--- src/rtl/timer_regs.sv ---
// Timer IP register bank: TCR/TDR/TCMP/TIER/TISR, prescaler, 64-bit counter and level interrupt.
// Read data and TCR write error are combinational within the access cycle.
module timer_regs #(
   parameter int unsigned ADDR_W  = 13,
   parameter int unsigned DIV_MAX = 8
) (
   input  logic              clk,
   input  logic              rst,
   input  logic              wr_en,
   input  logic              rd_en,
   input  logic [ADDR_W-1:0] reg_addr,
   input  logic [31:0]       reg_wdata,
   input  logic [3:0]        reg_wstrb,
   output logic [31:0]       reg_rdata,
   output logic              reg_error,
   output logic              tim_int
);

   logic [ADDR_W-3:0] word;
   logic sel_tcr, sel_tdr0, sel_tdr1, sel_tcmp0, sel_tcmp1, sel_tier, sel_tisr;

   logic        timer_en_q, timer_en_d;
   logic        div_en_q, div_en_d;
   logic [3:0]  div_val_q, div_val_d;
   logic [7:0]  cnt_div_q, cnt_div_d;
   logic [63:0] cnt_q, cnt_d;
   logic [63:0] cmp_q, cmp_d;
   logic        int_en_q, int_en_d;
   logic        int_st_q, int_st_d;

   logic [7:0]  div_lim;
   logic        tick;
   logic        tcr_err;
   logic        w1c;
   logic [31:0] rd_mux;
   logic        unused_addr;

   function automatic logic [31:0] merge(input logic [31:0] old, input logic [31:0] wd,
                                         input logic [3:0] strb);
      logic [31:0] res;
      for (int i = 0; i < 4; i++) begin
         res[8*i +: 8] = strb[i] ? wd[8*i +: 8] : old[8*i +: 8];
      end
      return res;
   endfunction

   assign unused_addr = ^reg_addr[1:0];
   assign word        = reg_addr[ADDR_W-1:2];
   assign sel_tcr     = (word == (ADDR_W-2)'(0));
   assign sel_tdr0    = (word == (ADDR_W-2)'(1));
   assign sel_tdr1    = (word == (ADDR_W-2)'(2));
   assign sel_tcmp0   = (word == (ADDR_W-2)'(3));
   assign sel_tcmp1   = (word == (ADDR_W-2)'(4));
   assign sel_tier    = (word == (ADDR_W-2)'(5));
   assign sel_tisr    = (word == (ADDR_W-2)'(6));

   assign tcr_err   = wr_en & sel_tcr & reg_wstrb[1] & ({28'd0, reg_wdata[11:8]} > DIV_MAX);
   assign reg_error = tcr_err & ~rst;

   assign div_lim = 8'((9'd1 << div_val_q) - 9'd1);
   assign tick    = timer_en_q & (~div_en_q | (cnt_div_q == div_lim));
   assign w1c     = wr_en & sel_tisr & reg_wstrb[0] & reg_wdata[0];
   assign tim_int = int_en_q & int_st_q & ~rst;

   always_comb begin
      rd_mux = 32'd0;
      if (sel_tcr)   rd_mux = {20'd0, div_val_q, 6'd0, div_en_q, timer_en_q};
      if (sel_tdr0)  rd_mux = cnt_q[31:0];
      if (sel_tdr1)  rd_mux = cnt_q[63:32];
      if (sel_tcmp0) rd_mux = cmp_q[31:0];
      if (sel_tcmp1) rd_mux = cmp_q[63:32];
      if (sel_tier)  rd_mux = {31'd0, int_en_q};
      if (sel_tisr)  rd_mux = {31'd0, int_st_q};
   end

   assign reg_rdata = (rd_en & ~wr_en & ~rst) ? rd_mux : 32'd0;

   always_comb begin
      timer_en_d = timer_en_q;
      div_en_d   = div_en_q;
      div_val_d  = div_val_q;
      if (wr_en & sel_tcr & ~tcr_err) begin
         if (reg_wstrb[0]) begin
            timer_en_d = reg_wdata[0];
            div_en_d   = reg_wdata[1];
         end
         if (reg_wstrb[1]) div_val_d = reg_wdata[11:8];
      end

      if (!timer_en_q || !div_en_q) cnt_div_d = 8'd0;
      else if (cnt_div_q == div_lim) cnt_div_d = 8'd0;
      else cnt_div_d = cnt_div_q + 8'd1;

      // CPU write wins over a tick; unwritten lanes keep the pre-tick value
      cnt_d = tick ? cnt_q + 64'd1 : cnt_q;
      if (wr_en && (sel_tdr0 || sel_tdr1)) begin
         cnt_d = cnt_q;
         if (sel_tdr0) cnt_d[31:0]  = merge(cnt_q[31:0], reg_wdata, reg_wstrb);
         if (sel_tdr1) cnt_d[63:32] = merge(cnt_q[63:32], reg_wdata, reg_wstrb);
      end

      cmp_d = cmp_q;
      if (wr_en && sel_tcmp0) cmp_d[31:0]  = merge(cmp_q[31:0], reg_wdata, reg_wstrb);
      if (wr_en && sel_tcmp1) cmp_d[63:32] = merge(cmp_q[63:32], reg_wdata, reg_wstrb);

      int_en_d = int_en_q;
      if (wr_en && sel_tier && reg_wstrb[0]) int_en_d = reg_wdata[0];

      int_st_d = (cnt_q == cmp_q) | (int_st_q & ~w1c);
   end

   always_ff @(posedge clk) begin
      if (rst) begin
         timer_en_q <= 1'b0;
         div_en_q   <= 1'b0;
         div_val_q  <= 4'd1;
         cnt_div_q  <= 8'd0;
         cnt_q      <= 64'd0;
         cmp_q      <= {64{1'b1}};
         int_en_q   <= 1'b0;
         int_st_q   <= 1'b0;
      end else begin
         timer_en_q <= timer_en_d;
         div_en_q   <= div_en_d;
         div_val_q  <= div_val_d;
         cnt_div_q  <= cnt_div_d;
         cnt_q      <= cnt_d;
         cmp_q      <= cmp_d;
         int_en_q   <= int_en_d;
         int_st_q   <= int_st_d;
      end
   end

endmodule

--- config.mk ---
export PLATFORM = ihp-sg13g2
export DESIGN_NAME = timer_regs
export DESIGN_NICKNAME = d
export VERILOG_FILES = /design/src/rtl/timer_regs.sv
export SDC_FILE = /design/constraint.sdc
export NUM_CORES = 1
export LEC_CHECK = 0
export ABC_AREA = 1
export BUFFER_PORTS_ARGS = -buffer_cell sg13g2_buf_4
export CORE_AREA = 18 18 179 213
export CTS_BUF_LIST = sg13g2_buf_4
export DETAILED_ROUTE_END_ITERATION = 16
export DIE_AREA = 0 0 197 231
export HOLD_SLACK_MARGIN = 0.08
export PLACE_DENSITY = 0.87
export SYNTH_ARGS = -nofsm -noshare
export SYNTH_HDL_FRONTEND = slang
export SYNTH_SLANG_ARGS = --single-unit
--- constraint.sdc ---
create_clock -name clk -period 5.55 [get_ports clk]
set_input_delay 0.8325 -clock clk [delete_from_list [all_inputs] [get_ports clk]]
set_output_delay 0.8325 -clock clk [all_outputs]
set_load 0.02 [all_outputs]
Word level (Yosys, flattened, before mapping)
Cells that the tools add are included.

Register bits: 144. Input bits: 53. Output and inout port bits: 34. Logic and storage cells: 108.

$add $sub $neg: 3. Order comparisons: 1. Equal/unequal tests: 14. Shifts and indexed selects: 1. Mux-type cells: 16. Bitwise gates (word level): 21. Reductions and logical operators: 30.

Operators by type and width (number): 32-bit two-way mux (9); 64-bit two-way mux (2); 64-bit by 1-bit adder with 64-bit output (second input constant) (1); 64-bit == test (1); 11-bit by 3-bit == test with 1-bit output (second input constant) (3); 8-bit two-way mux (4); 3-bit AND reduction (8); 11-bit by 2-bit == test with 1-bit output (second input constant) (2); 2-bit AND reduction (10); 1-bit bitwise AND (14); 12-bit two-way mux (1); 2-bit != test (second input constant) (6); 11-bit by 1-bit == test with 1-bit output (second input constant) (1); 11-bit zero test (1); 8-bit by 1-bit adder with 8-bit output (second input constant) (1); 8-bit == test (1); 1-bit by 4-bit left shift with 8-bit output (first input constant) (1); 8-bit by 1-bit subtractor with 8-bit output (second input constant) (1); 1-bit logical AND (5); 1-bit inverter (5); 4-bit greater-than comparator (second input constant) (1); 3-bit OR reduction (1); 1-bit zero test (2); 1-bit logical OR (2); 2 further kinds (3).

Longest topological paths before layout
Gate-level depths: netlist of run 1.

Depth after elaboration: 9. Depth in mapped cells: 21. Mapped depth without buffers: 20.

Least setup slack after synthesis of run 1
Ideal clock, no wire load.

Path kind: input-to-output. From: input port reg_addr[6]. To: output port reg_rdata[30]. Arrival time: 1941 ps. Data required time: 4718 ps. Slack: 2776 ps. Stages on the path: 9. Buffers on the path: 2. Cell sequence: nor3_1 nand2_1 nor2b_1 nand2_1 inv_1 buf_1 buf_1 a22oi_1 a21oi_1.

Word-level cells in the longest chain between the ends: 8. Elaborated cells on any way between the ends: 13. Classes of those cells: eq/ne: 6; mux: 7.

Ends and longest elaborated chain: from (decl) (line 11) `input logic [ADDR_W-1:0] reg_addr,`; 11-bit by 1-bit == test with 1-bit output (line 50) `assign sel_tdr0 = (word == (ADDR_W-2)'(1));`; 32-bit two-way mux (line 68) `if (sel_tdr0) rd_mux = cnt_q[31:0];`; 32-bit two-way mux (line 69) `if (sel_tdr1) rd_mux = cnt_q[63:32];`; 32-bit two-way mux (line 70) `if (sel_tcmp0) rd_mux = cmp_q[31:0];`; 32-bit two-way mux (line 71) `if (sel_tcmp1) rd_mux = cmp_q[63:32];`; 32-bit two-way mux (line 72) `if (sel_tier) rd_mux = {31'd0, int_en_q};`; 32-bit two-way mux * (line 73) `if (sel_tisr) rd_mux = {31'd0, int_st_q};`; 32-bit two-way mux * (line 76) `assign reg_rdata = (rd_en & ~wr_en & ~rst) ? rd_mux : 32'd0;`; to (decl) (line 14) `output logic [31:0] reg_rdata,`.

Every way passes the cells marked *; elsewhere a longest branch is shown, timed or not.

Worst setup path after layout of run 1
From: register cnt_q[1]. To: register cnt_q[61].

Word-level cells in the longest chain between the ends: 3.

Ends and longest elaborated chain: from (decl) (line 26) `logic [63:0] cnt_q, cnt_d;`; from (signal assigned) (line 127) `cnt_q <= cnt_d;`; 64-bit by 1-bit adder with 64-bit output (line 95) `cnt_d = tick ? cnt_q + 64'd1 : cnt_q;`; 64-bit two-way mux (line 95); 64-bit two-way mux (line 96) `if (wr_en && (sel_tdr0 || sel_tdr1)) begin`.

Every way passes these cells. The select of a mux whose other input is x is not followed. A chain may end at the register's enable or synchronous reset.

==> results of run 1 <==
worst max-delay path by stage:
stage | startpoint | slack (ps) | endpoint | depth (start not counted)
floorplan | reg_addr[6] | 2780 | reg_rdata[30] | 9
global placement | cnt_q[1] | 1740 | cnt_q[61] | 18
detailed placement | cnt_q[1] | 1700 | cnt_q[61] | 18
CTS | cnt_q[1] | 1670 | cnt_q[61] | 18
global route | cnt_q[1] | 1240 | cnt_q[61] | 18
finish | cnt_q[1] | 1650 | cnt_q[61] | 18
through the flow:
| stage | instances | hold WS (ps) | power, uW |
|---|---|---|---|
| 2_1_floorplan | 1385 | 274 | 1380 |
| 3_3_place_gp | 1467 | 308 | 1410 |
| 3_5_place_dp | 1467 | 314 | 1410 |
| 4_1_cts | 1532 | 328 | 2030 |
| 5_1_grt | 1532 | 343 | 2090 |
| 6_report | 1532 | 321 | 2030 |
critical path, delay by kind of cell (launching register included):
family             cells  cell delay, ps
and+or+nand+nor       17            3410
AOI/OAI and AO/OA      1              70
DFF                    1             270
area by class of cell:
| class | count | area [sq um] |
|---|---|---|
| Timing Repair Buffer | 170 | 1840 |
| Inverter | 183 | 998 |
| Sequential cell | 144 | 7050 |
| Fill cell | 1695 | 11200 |
| Clock buffer | 49 | 711 |
| Tie cell | 144 | 1050 |
| Clock inverter | 16 | 87.1 |
| Multi-Input combinational cell | 826 | 7920 |
placed cells by master, fill, tap and decap left out, drive strengths merged:
cell type and instances:
a221oi 34, and2 3, nor3 33, a21oi 202
nand3 61, nor2b 10, o21ai 128, xnor2 16
and4 1, xor2 35, nand2 106, a22oi 76
tiehi 144, and3 1, nor2 74, dfrbpq 144
nor4 13, nand3b 4, buf 219, nand2b 11
inv 199, nand4 18
logic make-up after synthesis:
family | Yosys count | share of synthesized area
flops | 144 | 0.423
simple gates | 335 | 0.171
other cells | 1 | 0.000435
xor+xnor | 51 | 0.0444
buf+inv | 271 | 0.102
compound gates | 440 | 0.259
layer usage:
metal / up-vias / global-route usage
Metal1: 4822 / -
Metal4: 21 / 0.0141
Metal2: 4509 / 0.309
Metal3: 646 / 0.175
Metal5: - / 0
power breakdown:
part / internal (uW) / total [uW] / switching, uW
sequential: 1330 / 1330 / 0.216
combinational: 24.0 / 68.5 / 44.4
clock: 331 / 630 / 298
total: 1690 / 2030 / 343
sequential cells by signal, summed over array words and instances, names as in the netlist:
name and flops:
int_st_q 1, cnt_q 64, div_val_q 4, cmp_q 64, timer_en_q 1, div_en_q 1, int_en_q 1, cnt_div_q 8
==> key figures, run 1 <==
Die
  • I/O pins: 87
  • Core area: 30900 sq um
  • Starting Density: 0.540
  • Die area: 45500 sq um
  • Die height: 231 um
  • Num rows: 51
  • Die W: 197 um
  • Num tapcells: 0

Timing
  • Worst-Margin Slew: 554 ps
  • Clock skew: 15.5 ps
  • Setup TNS Final: 0 ps
  • Slew HR: 0.779
  • Final worst slack: 1650 ps
  • Setup repair after global routing missed its margin: no
  • Final count of pins violating max slew: 0
  • Highest clock rate: 256 MHz
  • # setup viols final: 0
  • Fin. Hold Viols: 0
  • Max-fanout violation count: 1
  • Period utilization: 0.703
  • Final Critical Period: 3900 ps

Final layout
  • Area Overhead vs Synth: 17.8%
  • Final instance area: 19700 sq um
  • ANT cells: 0
  • Post-layout util: 0.636
  • Layout cell share with drive strength beyond 1: 0.0966
  • Layout Nets: 1571

GRT
  • Initial antenna violation count: 0
  • First-pass GRT wire length: 63500 um
  • Grt ovf: 0
  • Pin count of the biggest net entering global routing: 17
  • Vias in the first global route: 9224
  • GRT Overall Usage: 0.121

Clock network
  • Hold buffers post-CTS: 0
  • CTS tree: built
  • CTS root buf: buf_4
  • Post-CTS Resized: 0
  • Sink Count: 144
  • Setup bufs post-CTS: 0
  • H-tree Lvls: 5
  • Clock Path Buffers: 3
  • CTS Buf Count: 49
  • Reg clk slew, reported paths: 50 ps
  • Skew-Pair Late Insertion Delay: 400 ps

Synth
  • Top-count cell post-synth: a21oi_1
  • Largest cells by area after synthesis: dfrbpq_1 42%, a21oi_1 11%, o21ai_1 7.0%
  • Post-Synthesis Cells: 1242
  • Primary FF master, synth: dfrbpq_1
  • Leading area contributor after synthesis: dfrbpq_1
  • Mean Syn Cell Area: 13.4 sq um
  • Most frequent cells after synthesis: 201 x a21oi_1, 182 x inv_1, 144 x dfrbpq_1
  • Seq/Total Area, Yosys: 0.423
  • Top-area cell type share of the netlist area: 0.423
  • Distinct cell type count after synthesis: 30
  • Yosys reg bits: 144
  • Synth Cell Area: 16700 sq um
  • YS warnings: 1

Detailed routing
  • Routed wl Metal3: 17200 um
  • Vias: 9998
  • Detail Route Antenna Nets: 0
  • DRT Metal2 WL: 19700 um
  • Starting DRT DRC Count: 1075
  • Metal4 wire len: 4560 um
  • Detailed Route WL: 41600 um
  • Top Layer Used: Metal5
  • First-pass DRT Iterations: 5
  • Wirelength per Cell: 27.1 um
  • Vias per Instance: 6.53
  • # DRC: 0

Critical path
  • Reg2reg setup slack: 1650 ps
  • Worst Setup Start Kind: register
  • Crit-path max FO: 8
  • CP required: 5830 ps
  • R2R cell count: 18
  • WS Path Type: register to register
  • Worst r2r src: cnt_q[1]
  • Critical-path cell list: nand2_2, nor3_2, nand4_1, nor3_2, nand4_1, nor3_2, nand4_1, nor3_2, nand3_1, nor3_1, nand3_1, nor3_1, nand4_1, nor3_1, nand2_1, nand2_1, nand3_1, a21oi_1
  • CP peak stage delay: 480 ps
  • Crit Reg-Reg Endpoint: cnt_q[61]
  • Crit path capture type: register
  • Slowest CP cell: nand4_1
  • Crit path DAT: 4180 ps

Placed design
  • DPL Wire Length: 33000 um
  • Port Buf Inserts: 84
  • Placement Setup Slack: 1700 ps
  • GPL Wtd Cong: 0.528
  • Placed cell areas: 18900 sq um

Job
  • Max-cap violations: 0

Min path
  • Hold Path End: cnt_div_q[0]
  • Hold Path Stages: 1
  • Hold Path Class: register to register
  • Worst Min Path Start: cnt_div_q[0]

Status
  • Outcome: complete, but fails checks
  • Failing checks: fanout limit

Power and ir drop
  • Leakage: 0.783 uW
  • Pwr per Cell Area: 103 nW/um^2
  • Peak supply drop: 1.88 mV
Power figures use the tool's default switching activity.
==> run 2, diff against run 1 <==
==> constraint.sdc (replaced) <==
create_clock -name clk -period 3.9 [get_ports clk]
set_input_delay 0.585 -clock clk [delete_from_list [all_inputs] [get_ports clk]]
set_output_delay 0.585 -clock clk [all_outputs]
set_load 0.02 [all_outputs]
==> key figures, run 2 (synthesis gave the netlist of run 1 again) <==
Final layout
  • Layout Nets: 1576
  • Top flop regs: cmp_q: 64 flops, cnt_q: 64 flops, cnt_div_q: 8 flops
  • Layout cell share with drive strength beyond 1: 0.0969
  • ANT cells: 0
  • # fillers: 1637
  • Area Overhead vs Synth: 18.0%
  • Final instance area: 19700 sq um
  • Commonest non-fill, non-tap cell in the layout: a21oi_1
  • Most frequent cells in the layout: 201 x a21oi_1, 198 x inv_1, 144 x dfrbpq_1, 144 x tiehi, 133 x buf_4

Die
  • Num tapcells: 0
  • Die height: 231 um
  • Die W: 197 um
  • I/O pins: 87
  • Num rows: 51
  • Starting Density: 0.540
  • Core area: 30900 sq um
  • Die area: 45500 sq um

GRT
  • Pin count of the biggest net entering global routing: 17
  • Grt ovf: 0
  • GRT Overall Usage: 0.122
  • Vias in the first global route: 9248
  • First-pass GRT wire length: 64300 um
  • Initial antenna violation count: 0

Power and ir drop
  • Peak supply drop: 3.88 mV
  • Pwr per Cell Area: 147 nW/um^2
  • Leakage: 0.790 uW
  • Final Power: 2890 uW

Clock network
  • Reg clk slew, reported paths: 40 ps
  • H-tree Lvls: 5
  • Sink Count: 144
  • Clock Path Buffers: 3
  • CTS tree: built
  • CTS Buf Count: 49
  • Skew-Pair Late Insertion Delay: 410 ps
  • Post-CTS Resized: 0
  • CTS root buf: buf_4

Timing
  • Worst-Margin Slew: 482 ps
  • Final count of pins violating max slew: 0
  • Setup repair after global routing missed its margin: no
  • Slew HR: 0.808
  • Period utilization: 0.892
  • Final Critical Period: 3480 ps
  • Fin. Hold Viols: 0
  • Setup TNS Final: 0 ps
  • Clock skew: 13.4 ps
  • Max-fanout violation count: 1
  • # setup viols final: 0
  • Highest clock rate: 287 MHz

Placed design
  • DPL Wire Length: 33600 um
  • Port Buf Inserts: 84
  • GPL Wtd Cong: 0.538
  • Placed cell areas: 18900 sq um

Detailed routing
  • Vias: 10200
  • Routed wl Metal3: 17200 um
  • Starting DRT DRC Count: 865
  • First-pass DRT Iterations: 5
  • Detailed Route WL: 42300 um
  • # DRC: 0
  • Vias per Instance: 6.61
  • Wirelength per Cell: 27.5 um
  • Detail Route Antenna Nets: 0
  • Metal4 wire len: 4510 um
  • DRT Metal2 WL: 20500 um

Status
  • Failing checks: fanout limit
  • Outcome: complete, but fails checks

Job
  • Max-cap violations: 0

Critical path
  • WS Path Type: register to register
  • Crit-path max FO: 6
  • Worst Setup Start Kind: register
  • Crit path capture type: register
  • Crit path DAT: 3770 ps
  • CP required: 4190 ps

Min path
  • Hold Path Class: register to register
## run 2: report_power, final
| part | switching [uW] | internal, uW |
|---|---|---|
| clock network | 423 | 471 |
| logic | 62.8 | 33.9 |
| registers | 0.310 | 1900 |
## run 2: final timing paths
path / start / endpoint / slack (ps) / cells after the start
setup / recovery: cnt_q[1] / cnt_q[41] / 420 / 21
hold / removal: cmp_q[23] / cmp_q[23] / 320 / 2
setup reg to reg: cnt_q[1] / cnt_q[41] / 420 / 21
hold reg to reg: cmp_q[23] / cmp_q[23] / 320 / 2
## run 2: final cells by class
class | instances | area (sq um) | area share
Sequential cell | 144 | 7050 | 0.358
Clock inverter | 16 | 87.1 | 0.00442
Clock buffer | 49 | 711 | 0.0361
Timing Repair Buffer | 175 | 1880 | 0.0955
Inverter | 183 | 998 | 0.0507
Multi-Input combinational cell | 826 | 7920 | 0.402
Tie cell | 144 | 1050 | 0.0531
## run 2: worst max-delay path: stages, from the launching register on
cell and delay (ps):
dfrbpq_1 270, nand2_2 110, nor3_2 140, nand4_1 270, nor3_2 220, nand4_1 180, buf_2 120, nor3_2 180
nand4_1 290, nor3_2 140, buf_1 140, nand4_1 90, buf_1 140, nor3_2 120, nand3_1 160, nor2_2 160
nand3_1 170, nor2_2 110, nand3_1 110, nand2_1 50, nand3_1 110, a21oi_2 70
## run 2: metrics by stage
stage | worst slack [ps] | hold WS (ps) | util | instances
global placement | 638 | 309 | 0.611 | 1470
CTS | 480 | 322 | 0.637 | 1535
floorplan | 1210 | 274 | - | 1385
global route | 86.3 | 334 | 0.637 | 1537
detailed placement | 507 | 310 | 0.611 | 1470
finish | 420 | 323 | 0.637 | 1537
## run 2: what timing repair did
action                                 CTS  global route
setup endpoints to repair                0             1
endpoints found under the hold margin    0             0
setup buffers                            0             2
hold buffers                             0             0
## run 2: per-layer routing
layer   vias to the layer above  GRT usage  share of wire
Metal5                        -          0         0.0011
Metal4                        6     0.0103           0.11
Metal3                      714      0.173           0.41
Metal2                     4624      0.322           0.48
Metal1                     4813          -              -
==> run 3, diff against run 2 <==
--- a/config.mk
+++ b/config.mk
@@ -12,7 +12,7 @@
 export DETAILED_ROUTE_END_ITERATION = 16
 export DIE_AREA = 0 0 197 231
 export HOLD_SLACK_MARGIN = 0.08
-export PLACE_DENSITY = 0.87
+export PLACE_DENSITY_LB_ADDON = 0.05
 export SYNTH_ARGS = -nofsm -noshare
 export SYNTH_HDL_FRONTEND = slang
 export SYNTH_SLANG_ARGS = --single-unit
==> key figures, run 3 (synthesis gave the netlist of run 1 again) <==
Status
  • Outcome: complete, but fails checks
  • Failing checks: fanout limit

Timing
  • Slew HR: 0.804
  • Setup TNS Final: 0 ps
  • Final Hold Slack: 326 ps
  • Final Critical Period: 3220 ps
  • # setup viols final: 0
  • Fin. Hold Viols: 0
  • Max-fanout violation count: 1
  • Worst-Margin Slew: 491 ps
  • Highest clock rate: 311 MHz
  • Period utilization: 0.825
  • Setup repair after global routing missed its margin: no
  • Final count of pins violating max slew: 0
  • Clock skew: 19.2 ps

GRT
  • Vias in the first global route: 9265
  • Initial antenna violation count: 0
  • First-pass GRT wire length: 65200 um
  • GRT Overall Usage: 0.126
  • Grt ovf: 0
  • Pin count of the biggest net entering global routing: 17

Final layout
  • Top flop regs: cmp_q: 64 flops, cnt_q: 64 flops, cnt_div_q: 8 flops
  • Commonest non-fill, non-tap cell in the layout: a21oi_1
  • Area Overhead vs Synth: 18.1%
  • # fillers: 1721
  • Most frequent cells in the layout: 201 x a21oi_1, 198 x inv_1, 144 x dfrbpq_1, 144 x tiehi, 133 x buf_4
  • Layout Nets: 1579
  • Final cell count without fillers: 1540
  • ANT cells: 0
  • Layout cell share with drive strength beyond 1: 0.0961

Critical path
  • CP Buf/Inv Count: 3
  • Critical-path cell list: nand2_2, nor3_2, nand4_1, buf_1, nor3_2, nand4_1, nor3_2, nand4_1, nor3_2, nand3_1, nor3_1, nand3_1, nor3_1, nand4_1, buf_1, nor2_2, buf_1, a21oi_1, nand3b_1, a21oi_1
  • Crit Reg-Reg Endpoint: cnt_q[59]
  • R2R cell count: 20
  • WS Path Type: register to register
  • Crit path capture type: register
  • Worst r2r src: cnt_q[1]
  • CP peak stage delay: 270 ps
  • Crit path DAT: 3490 ps
  • WP depth: 20
  • CP required: 4170 ps
  • Worst Setup Start Kind: register
  • Reg2reg setup slack: 680 ps
  • Crit-path max FO: 8
  • Slowest CP cell: dfrbpq_1
  • Crit-path leading delay family: simple AND/OR/NAND/NOR gates

Die
  • Starting Density: 0.540
  • Die height: 231 um
  • Num rows: 51
  • I/O pins: 87
  • Num tapcells: 0
  • Core area: 30900 sq um
  • Die area: 45500 sq um
  • Die W: 197 um

Detailed routing
  • Detailed Route WL: 42800 um
  • Vias: 9666
  • # DRC: 0
  • First-pass DRT Iterations: 5
  • Starting DRT DRC Count: 795
  • Wirelength per Cell: 27.8 um
  • Vias per Instance: 6.28
  • Detail Route Antenna Nets: 0

Power and ir drop
  • Internal power: 2400 uW
  • Leakage: 0.775 uW
  • Final Power: 2880 uW
  • Pwr per Cell Area: 146 nW/um^2
  • Peak supply drop: 3.73 mV
  • Switching power: 482 uW
  • Clk pwr share: 0.309
  • Reg power frac: 0.658
  • Combinational share of power: 0.033
  • Sw Ratio: 0.167

Clock network
  • Sink Count: 144
  • Post-CTS Resized: 0
  • CTS tree: built
  • CTS root buf: buf_4
  • Setup bufs post-CTS: 0
  • Clock Path Buffers: 3
  • Hold buffers post-CTS: 0
  • Skew-Pair Late Insertion Delay: 400 ps
  • Reg clk slew, reported paths: 40 ps
  • CTS Buf Count: 49
  • H-tree Lvls: 5

Min path
  • Hold Path Class: register to register
  • Hold Path Stages: 1
  • Hold Path End: cnt_div_q[0]
  • Worst Min Path Start: cnt_div_q[0]

Placed design
  • GPL Wtd Cong: 0.547
  • Port Buf Inserts: 84
  • Placed cell count: 1475
  • DPL Wire Length: 34200 um

Job
  • Max-cap violations: 0
## run 3: cell count changes in the layout (fill, tap and decap cells not counted), sizes merged
cell,previous run,this run
buf,224,227
## run 3: layout make-up
type,instances,area (sq um),area share
timing repair buffer,178,1900,0.0964
tie,144,1050,0.0530
clock buffer,49,711,0.0361
multi-input combinational,826,7920,0.402
clock inverter,16,87.1,0.00442
inverter,183,998,0.0506
sequential,144,7050,0.358
## run 3: per-layer routing
metal / routed length, um / share of wire / track usage / vias up
Metal4: 3300 / 0.077 / 0.00934 / 8
Metal2: 21600 / 0.50 / 0.325 / 4392
Metal5: 30 / 0.00070 / 0 / -
Metal1: - / - / - / 4829
Metal3: 17900 / 0.42 / 0.184 / 437
## run 3: worst reg2reg max path: stages (launching register included)
cell and delay [ps]:
dfrbpq_1 270, nand2_2 110, nor3_2 140, nand4_1 110
buf_1 160, nor3_2 120, nand4_1 230, nor3_2 240
nand4_1 210, nor3_2 190, nand3_1 110, nor3_1 150
nand3_1 100, nor3_1 100, nand4_1 110, buf_1 200
nor2_2 150, buf_1 130, a21oi_1 70, nand3b_1 120
a21oi_1 80
## run 3: power by group through the flow
stage / sequential, uW / clock [uW] / combinational (uW)
2_1_floorplan: 1920 / 0 / 41.3
3_3_place_gp: 1920 / 0 / 92.5
3_5_place_dp: 1920 / 0 / 92.9
4_1_cts: 1900 / 887 / 93.2
5_1_grt: 1900 / 956 / 107
6_report: 1900 / 891 / 96.2
## run 3: per-stage QoR
step	setup WS [ps]	utilization	area [sq um]
floorplan	1210	-	17700
global placement	747	0.612	18900
detailed placement	705	0.612	18900
CTS	700	0.638	19700
global route	327	0.638	19700
finish	682	0.638	19700
## run 3: how the worst max path moves through the flow
stage                     startpoint         to  slack, ps
after floorplan             cnt_q[0]  cnt_q[41]       1210
after global placement      cnt_q[1]  cnt_q[59]        750
after detailed placement    cnt_q[1]  cnt_q[59]        710
after CTS                   cnt_q[1]  cnt_q[59]        700
after global routing        cnt_q[1]  cnt_q[59]        330
final                       cnt_q[1]  cnt_q[59]        680
